--- config.mk ---
export PLATFORM = ihp-sg13g2
export DESIGN_NAME = nanov_regfile_serial
export DESIGN_NICKNAME = d
export VERILOG_FILES = /design/src/rtl/nanov_regfile_serial.sv
export SDC_FILE = /design/constraint.sdc
export NUM_CORES = 1
export LEC_CHECK = 0
export ABC_AREA = 1
export BUFFER_PORTS_ARGS = -buffer_cell sg13g2_buf_4
export CELL_PAD_IN_SITES_DETAIL_PLACEMENT = 1
export CELL_PAD_IN_SITES_GLOBAL_PLACEMENT = 2
export CORE_UTILIZATION = 40
export DETAILED_ROUTE_END_ITERATION = 8
export PLACE_DENSITY_LB_ADDON = 0.1
export SLEW_MARGIN = 20
export SYNTH_ARGS = -nofsm -noshare
export SYNTH_HDL_FRONTEND = slang
export SYNTH_SLANG_ARGS = --single-unit
--- constraint.sdc ---
create_clock -name clk -period 1.7 [get_ports clk]
set_input_delay 0.34 -clock clk [delete_from_list [all_inputs] [get_ports clk]]
set_output_delay 0.34 -clock clk [all_outputs]
set_load 0.05 [all_outputs]
--- src/rtl/nanov_regfile_serial.sv ---
// nanoV bit-serial register file: B bits/clock, 16 or 32 entries, realign FSM.
// Optional same-cycle forwarding of data_rd: define NANOV_REGFILE_BYPASS_EN.
module nanov_regfile_serial #(
  parameter int XLEN     = 32,
  parameter int B        = 1,
  parameter int NUM_REGS = 16,
  localparam int S  = XLEN / B,
  localparam int PW = (S > 1) ? $clog2(S) : 1,
  localparam int RW = $clog2(NUM_REGS)
) (
  input  logic          clk,
  input  logic          rstn,
  input  logic          shift_en,
  input  logic          wr_en,
  input  logic [RW-1:0] rs1,
  input  logic [RW-1:0] rs2,
  input  logic [RW-1:0] rd,
  input  logic [B-1:0]  data_rd,
  output logic [B-1:0]  data_rs1,
  output logic [B-1:0]  data_rs2,
  input  logic          align_req,
  output logic          busy,
  output logic          aligned,
  output logic [PW-1:0] pos,
  output logic          word_start,
  output logic          word_end
);

  typedef enum logic {
    RUN,
    ALIGN
  } state_t;

  state_t state_q, state_d;

  logic [PW-1:0]   pos_q;
  logic            aligned_q;
  logic            aligned_d;
  logic            shift;
  logic            wr_act;
  logic            last_slice;
  logic [B-1:0]    st_rs1;
  logic [B-1:0]    st_rs2;
  logic [XLEN-1:0] regs_q [1:NUM_REGS-1];

  assign last_slice = (pos_q == PW'(S - 1));

  // An align request in RUN takes the cycle: no shift, no write.
  always_comb begin
    state_d   = state_q;
    shift     = 1'b0;
    aligned_d = 1'b0;
    unique case (state_q)
      RUN: begin
        if (align_req) begin
          if (pos_q == '0) begin
            aligned_d = 1'b1;
          end else begin
            state_d = ALIGN;
          end
        end else begin
          shift = shift_en;
        end
      end
      ALIGN: begin
        shift = 1'b1;
        if (last_slice) begin
          state_d   = RUN;
          aligned_d = 1'b1;
        end
      end
      default: state_d = RUN;
    endcase
  end

  assign wr_act = (state_q == RUN) && shift && wr_en && (rd != '0);

  always_ff @(posedge clk or negedge rstn) begin
    if (!rstn) begin
      state_q   <= RUN;
      pos_q     <= '0;
      aligned_q <= 1'b0;
    end else begin
      state_q   <= state_d;
      aligned_q <= aligned_d;
      if (shift) begin
        pos_q <= last_slice ? '0 : pos_q + PW'(1);
      end
    end
  end

  always_ff @(posedge clk or negedge rstn) begin
    if (!rstn) begin
      for (int i = 1; i < NUM_REGS; i++) begin
        regs_q[i] <= '0;
      end
    end else if (shift) begin
      for (int i = 1; i < NUM_REGS; i++) begin
        regs_q[i] <= {(wr_act && rd == RW'(i)) ? data_rd
                                               : regs_q[i][B-1:0],
                      regs_q[i][XLEN-1:B]};
      end
    end
  end

  always_comb begin
    st_rs1 = '0;
    st_rs2 = '0;
    for (int i = 1; i < NUM_REGS; i++) begin
      if (rs1 == RW'(i)) st_rs1 = regs_q[i][B-1:0];
      if (rs2 == RW'(i)) st_rs2 = regs_q[i][B-1:0];
    end
  end

`ifdef NANOV_REGFILE_BYPASS_EN
  assign data_rs1 = (wr_act && rs1 == rd) ? data_rd : st_rs1;
  assign data_rs2 = (wr_act && rs2 == rd) ? data_rd : st_rs2;
`else
  assign data_rs1 = st_rs1;
  assign data_rs2 = st_rs2;
`endif

  assign busy       = (state_q == ALIGN);
  assign aligned    = aligned_q;
  assign pos        = pos_q;
  assign word_start = (pos_q == '0);
  assign word_end   = last_slice;

endmodule

==> results of run 1 <==
## cell type report
type	instances	area share [%]
Clock buffer	81	9.20
Clock inverter	1	0.0136
Inverter	33	0.500
Multi-Input combinational cell	658	24.9
Sequential cell	487	59.8
Timing Repair Buffer	229	5.63
## layer usage
layer	vias to the layer above	track usage (%)	wire length, um
Metal1	5242	-	-
Metal2	4636	12.8	23800
Metal3	18	9.84	22500
Metal4	0	0.0344	126
Metal5	-	0	0
## how the worst max path moves through the flow
stage	from	to	slack, ns	cells after the start
final	regs_q[320]	data_rs1	0.21	7
after global routing	pos[0]	word_start	0.02	4
after CTS	regs_q[96]	data_rs2	0.06	9
after detailed placement	rs2[0]	data_rs2	0.23	10
after global placement	rs1[1]	data_rs1	0.23	10
after floorplan	pos[0]	word_end	0.31	2
## cells in the final DEF (no fill, tap or decap), types with 3 or more instances in the layout
master,instances
dfrbpq_1,487
mux2_1,450
buf_1,123
nand2_1,86
buf_16,82
buf_2,59
buf_4,34
o21ai_1,31
inv_1,29
nor2_1,21
nand3_1,21
nand4_1,17
a21oi_1,13
buf_8,12
nor3_1,3
inv_4,3
xnor2_1,3
## critical path: stages, from the launching register on
cell      delay (ns)
dfrbpq_1        0.17
inv_1           0.11
nor2_1          0.07
a21oi_1         0.11
a21oi_1         0.09
nor2_1          0.07
nand2_1         0.09
buf_4           0.13
## report_power, final
group / switching, mW / total, mW / internal, mW
registers: 0.411 / 17.6 / 17.2
clock network: 3.36 / 10.3 / 6.92
logic: 1.69 / 4.33 / 2.63
total: 5.46 / 32.2 / 26.8
## state kept, by name, indices dropped and copies added, names as in the netlist
| signal | cells |
|---|---|
| regs_q | 480 |
| pos | 5 |
| aligned | 1 |
| busy | 1 |
## logic make-up after synthesis
logic type | count (synthesis) | share of synthesized area, %
AO/OA/AOI/OAI | 46 | 1.19
XOR/XNOR | 4 | 0.164
buffers and inverters | 97 | 4.41
flip-flops | 487 | 67.5
multiplexers | 450 | 23.1
AND/OR/NAND/NOR | 158 | 3.65
## repair_timing
| action | in CTS | in global routing |
|---|---|---|
| hold buffers | 0 | 0 |
| gates resized for setup | 1 | 1 |
| endpoints found under the setup margin | 1 | 1 |
| hold endpoints to repair | 0 | 0 |
==> flow_summary.yaml, run 1 <==
critical_path:
  reg2reg_depth: 6
  path_class: "reg -> out"
  crit_fanout: 3
  critPathLaunchType: "flip-flop"
  reg2reg_to: "regs_q[145]"
  cp.required_ns: 1.36
  reg2reg_slack_ns: 0.53
  endpoint_kind: "output port"
  worst-endpoint-arrival_ns: 1.15
  timing.rr.start: "busy"
placed_design:
  dp_hpwl_um: 32400
  pre_cts_slack_ns: 0.228
  portBuffers: 28
  globalplace.congestion: 0.446
  post_dp_cell_area_sq_mm: 0.0362
  dp_cells: 1407
global_routing:
  antenna_found_initial: 0
  grt_pass1_wl_um: 75600
  grt_max_degree: 17
  grt.overflow.total: 0
  grt.total_usage_pct: 5.60
  grt_pass1_vias: 11700
yosys:
  synth_top_area_share_pct: 67.5
  yosys-top-cells-count: "dfrbpq_1, mux2_1, nand2_1, buf_8, o21ai_1"
  netlist_area_sq_mm: 0.0353
  synth_cells: 1242
  synth_ff_type: "dfrbpq_1"
  yosys_warnings: 1
  syn-num-nets: 1260
  ys_ff_latch: 487
  ys_seq_area_share_pct: 67.5
  ys_types: 26
  yosysMostFrequentCell: "dfrbpq_1"
  synth.area.top_cells: "dfrbpq_1, mux2_1, buf_8, nand2_1, o21ai_1"
  synth_top_cell_by_area: "dfrbpq_1"
  syn_area_per_cell_sq_um: 28.5
final_layout:
  nets: 1505
  drive_gt1_share_pct: 13.3
  n_fill_cell: 5065
  antenna_cells: 0
  multi_input_area_sq_mm: 0.00994
  regArea_sq_mm: 0.0239
  finalNonFillerCells: 1489
  final_area_sq_mm: 0.0399
  final_core_util_pct: 45.7
  area_delta_synth_final_pct: 12.9
clock_tree:
  clock_sinks: 487
  path_clk_slew_ns: 0.02
  tritoncts: "done"
  clock_path_buffers: 3
  cts_made_buffers: 78
  clock_latency_ns: 0.32
  htree_levels: 4
  cts-root-buf: "buf_16"
  cts_setup_buffers: 0
routing:
  drtPass1Iterations: 4
  dr.first_iter.drc_count: 282
  num_vias: 9896
  drc_errors: 0
  wl_per_cell_um: 31.2
  wl_um: 46400
  viasPerCell: 6.65
  antenna_left: 0
floorplanning:
  die_w_um: 332
  core_area_sq_mm: 0.0875
  initial_core_util_pct: 40.4
  rows: 78
  dieArea_sq_mm: 0.110
  ios: 29
  die_y_um: 332
  n_tap_cell: 0
sta:
  maxSlewViolCount: 0
  relSlewSlack_pct: 87.4
  drv_fanout: 1
  finClkSkew_ns: 0.0101
  timing.final.ws_setup_ns: 0.206
  setup-tns-final_ns: 0
  fin_crit_sh_pct: 87.9
  hold_viol: 0
  whs_ns: 0.225
  max_freq_mhz: 669
  period_minus_slack_ns: 1.49
  setup_viol: 0
  rsz0062_at_grt: "false"
  tightest_slew_ns: 0.315
pwr:
  ir_worst_vdd_mv: 18.4
  cellLeakagePower_nw: 3190
  power.density_mw_per_mm2: 807
  finalPower_mw: 32.2
job:
  cap_viol_max_count: 0
worst_hold_path:
  holdCritPathClass: "in -> reg"
  min_to: "aligned"
  hold_depth: 3
  worstHoldStart: "align_req"
outcome:
  run_status: "complete, but fails checks"
  violations: "fanout limit"
No activity file was read; power rests on OpenSTA's default activity.
==> inputs of run 2 (changes only) <==
clock period = 1.28 ns   (was 1.7 ns; I/O delays follow)
==> flow_summary.yaml, run 2 (synthesis results as in run 1) <==
critical_path:
  reg2reg_depth: 10
  worst-endpoint-arrival_ns: 1.03
  cp.required_ns: 1.02
  crit_fanout: 4
  timing.rr.start: "pos[2]"
  endpoint_kind: "output port"
  path_class: "reg -> out"
  crit_start: "regs_q[384]"
  reg2reg_slack_ns: 0.18
  critPathLaunchType: "flip-flop"
  endpoint: "data_rs1"
  reg2reg_to: "pos[4]"
pwr:
  finalPower_mw: 43.8
  cellLeakagePower_nw: 3140
  ir_worst_vdd_mv: 12.9
  power.density_mw_per_mm2: 1070
clock_tree:
  clock_sinks: 487
  clock_latency_ns: 0.33
  cts_made_buffers: 78
  cts-root-buf: "buf_16"
  path_clk_slew_ns: 0.02
  clock_path_buffers: 3
  cts_hold_buf: 0
  htree_levels: 4
  tritoncts: "done"
sta:
  max_freq_mhz: 779
  rsz0062_at_grt: "true"
  relSlewSlack_pct: 88.4
  fin_crit_sh_pct: 100
  setup-tns-final_ns: -0.00327
  setup_viol: 1
  finClkSkew_ns: 0.00512
  period_minus_slack_ns: 1.28
  timing.final.ws_setup_ns: -0.00327
  maxSlewViolCount: 0
  tightest_slew_ns: 0.292
  drv_fanout: 1
  hold_viol: 0
global_routing:
  grt_max_degree: 17
  antenna_found_initial: 0
  grt.overflow.total: 0
  grt_pass1_vias: 11700
  grt.total_usage_pct: 5.77
  grt_pass1_wl_um: 76600
outcome:
  run_status: "complete, but fails checks"
  violations: "fanout limit, setup timing"
final_layout:
  largest_reg_flops: 480
  area_delta_synth_final_pct: 16.2
  drive_gt1_share_pct: 17.9
  regMostFlops: "regs_q"
  antenna_cells: 0
  layout_common_cells: "dfrbpq_1, mux2_1, buf_1"
  final_core_util_pct: 46.9
  nets: 1537
  final_common_cell: "dfrbpq_1"
floorplanning:
  initial_core_util_pct: 40.4
  die_y_um: 332
  die_w_um: 332
  ios: 29
  n_tap_cell: 0
  core_area_sq_mm: 0.0875
  dieArea_sq_mm: 0.110
  rows: 78
routing:
  dr.first_iter.drc_count: 275
  drc_errors: 0
  num_vias: 9969
  viasPerCell: 6.55
  antenna_left: 0
  drtPass1Iterations: 4
  wl_um: 47200
  wl_per_cell_um: 31.0
job:
  cap_viol_max_count: 0
placed_design:
  pre_cts_slack_ns: -0.0198
  globalplace.congestion: 0.444
  portBuffers: 28
  dp_hpwl_um: 33000
worst_hold_path:
  holdCritPathClass: "in -> reg"
run 2: per-stage QoR:
stage	instances	hold slack, ns	area [sq um]
global placement	1416	0.279	37000
finish	1521	0.146	41100
detailed placement	1418	0.279	37000
CTS	1517	0.0790	41000
floorplan	1242	0.267	35400
global route	1521	0.0981	41100
run 2: worst max-delay path: stages, from the launching register on:
cell	delay (ns)
dfrbpq_1	0.17
inv_2	0.08
nor2_1	0.06
o21ai_1	0.12
nand2_2	0.07
nand2_2	0.03
nand2_2	0.07
buf_8	0.10
run 2: how the worst min path moves through the flow:
stage	start	to	slack [ns]	cells past startpoint
3_3_place_gp	regs_q[33]	regs_q[32]	0.28	2
5_1_grt	align_req	aligned	0.1	3
4_1_cts	align_req	aligned	0.08	3
3_5_place_dp	regs_q[65]	regs_q[64]	0.28	2
6_report	align_req	aligned	0.15	3
2_1_floorplan	regs_q[353]	regs_q[352]	0.27	2
run 2: power by group:
part           internal, mW  switching, mW
Clock                  9.19           4.47
Sequential             22.9          0.507
Combinational          4.29           2.43
run 2: final cells by class:
cell class	count	area, sq um
Sequential cell	487	23900
Timing Repair Buffer	261	3250
Clock inverter	1	5.44
Clock buffer	81	3670
Inverter	33	240
Fill cell	4985	46400
Multi-Input combinational cell	658	10000
run 2: repair_timing:
action	in CTS	in global routing
pin swaps	7	15
setup buffers	17	6
gates resized for setup	30	21
endpoints found under the setup margin	4	7
run 2: metal layers:
layer	vias to the layer above	global-route usage (%)	part of all wire, %	wire, um
Metal1	5333	-	-	-
Metal2	4618	13.4	53	24900
Metal3	18	9.93	47	22200
Metal4	0	0	0.22	102
Metal5	-	0	0	0
==> inputs of run 3 (changes only) <==
clock period = 1.1 ns   (was 1.28 ns; I/O delays follow)
==> flow_summary.yaml, run 3 (synthesis results as in run 1) <==
critical_path:
  worst-endpoint-arrival_ns: 1.07
  path_class: "reg -> out"
  cp_top_family: "simple AND/OR/NAND/NOR gates"
  cp_cell_sequence: "buf_8 -> o21ai_1 -> nand2_1 -> nand2_1 -> nor2_2 -> nor2_2 -> nand2_2 -> buf_8"
  cp.buffers_inverters: 2
  crit_fanout: 2
  slowest_delay_ns: 0.20
  endpoint_kind: "output port"
  crit_slowest_cell: "dfrbpq_2"
  critPathLaunchType: "flip-flop"
  cp.required_ns: 0.88
sta:
  rsz0062_at_grt: "true"
  period_minus_slack_ns: 1.29
  maxSlewViolCount: 0
  finClkSkew_ns: 0.00813
  tightest_slew_ns: 0.267
  setup_viol: 4
  fin_crit_sh_pct: 117
  max_freq_mhz: 774
  relSlewSlack_pct: 89.3
  drv_fanout: 1
  timing.final.ws_setup_ns: -0.192
  hold_viol: 0
global_routing:
  grt.total_usage_pct: 5.83
  grt_pass1_vias: 11900
  grt_pass1_wl_um: 77100
  grt_max_degree: 17
  antenna_found_initial: 0
  grt.overflow.total: 0
final_layout:
  drive_gt1_share_pct: 20.2
  largest_reg_flops: 480
  regMostFlops: "regs_q"
  finalNonFillerCells: 1553
  final_area_sq_mm: 0.0421
  antenna_cells: 0
  final_core_util_pct: 48.1
  area_delta_synth_final_pct: 19.1
  final_common_cell: "dfrbpq_1"
  layout_common_cells: "dfrbpq_1, mux2_1, buf_1"
  nets: 1569
routing:
  wl_per_cell_um: 30.8
  wl_metal3_um: 22600
  drtPass1Iterations: 6
  wl_um: 47900
  drc_errors: 0
  wl_metal2_um: 24900
  viasPerCell: 6.55
  num_vias: 10200
  antenna_left: 0
  wl_metal4_um: 432
  routed.top_layer: "Metal4"
  dr.first_iter.drc_count: 315
placed_design:
  post_dp_cell_area_sq_mm: 0.0380
  globalplace.congestion: 0.445
  dp_cells: 1452
  portBuffers: 28
  dp_hpwl_um: 33500
  pre_cts_slack_ns: -0.267
pwr:
  cellLeakagePower_nw: 3100
  power.density_mw_per_mm2: 1230
  ir_worst_vdd_mv: 16.0
  finalPower_mw: 51.8
clock_tree:
  path_clk_slew_ns: 0.02
  htree_levels: 4
  clock_latency_ns: 0.33
  tritoncts: "done"
  clock_sinks: 487
  cts_made_buffers: 78
  cts-root-buf: "buf_16"
  clock_path_buffers: 3
outcome:
  run_status: "complete, but fails checks"
  violations: "fanout limit, setup timing"
floorplanning:
  core_area_sq_mm: 0.0875
  dieArea_sq_mm: 0.110
  die_y_um: 332
  rows: 78
  initial_core_util_pct: 40.4
  n_tap_cell: 0
  ios: 29
  die_w_um: 332
worst_hold_path:
  holdCritPathClass: "in -> reg"
job:
  cap_viol_max_count: 0
[run 3: cell types whose count changed in the layout (fill, tap and decap cells not counted), moves of 2 or more]
cell and delta:
buf_1 -17, buf_16 +12, buf_2 +12, buf_4 +7, buf_8 +18, inv_1 +4, inv_2 -2, inv_4 -2
nand2_1 +3, nand2_2 -3
[run 3: where the power goes]
group	switching (mW)	internal, mW
Combinational	2.98	5.71
Sequential	0.614	26.6
Clock	5.20	10.7
[run 3: worst reg2reg max path: cells and delay by family (launching register included)]
family,cells,stage delay [ns]
muxes,1,0.18
DFF,1,0.19
buffers and inverters,5,0.47
and+or+nand+nor,1,0.05
[run 3: final cells by class]
cell class                 count  area (sq um)
sequential                   487         23900
timing repair buffer         293          4310
clock inverter                 1          5.44
fill                        4933         45400
clock buffer                  81          3670
inverter                      33           225
multi-input combinational    658         10000
[run 3: per-stage QoR]
step / hold slack (ns) / setup TNS (ns)
final: 0.129 / -0.444
after global routing: 0.0591 / -0.960
after CTS: 0.0978 / -0.700
after detailed placement: 0.287 / -19.46
after global placement: 0.279 / -18.48
after floorplan: 0.267 / 0
[run 3: final timing paths]
check                             from          end  slack [ns]  cells after the start
max                        regs_q[416]     data_rs1       -0.19                      8
min                            data_rd  regs_q[159]        0.13                      3
max reg2reg                       busy  regs_q[155]        0.08                      7
min reg2reg                regs_q[353]  regs_q[352]        0.29                      2
max in group asynchronous         rstn  regs_q[118]        0.50                      4
min in group asynchronous         rstn  regs_q[432]        0.17                      1
[run 3: timing repair]
item,4_1_cts,5_1_grt
setup buffers,16,8
gates resized for setup,34,18
pin swaps,7,14
setup endpoints to repair,24,104
hold buffers,0,0
cloned,0,0
[run 3: routing by layer]
metal,track usage [%],up-vias
Metal3,10.0,37
Metal1,-,5388
Metal5,0,-
Metal4,0.0497,0
Metal2,13.5,4743
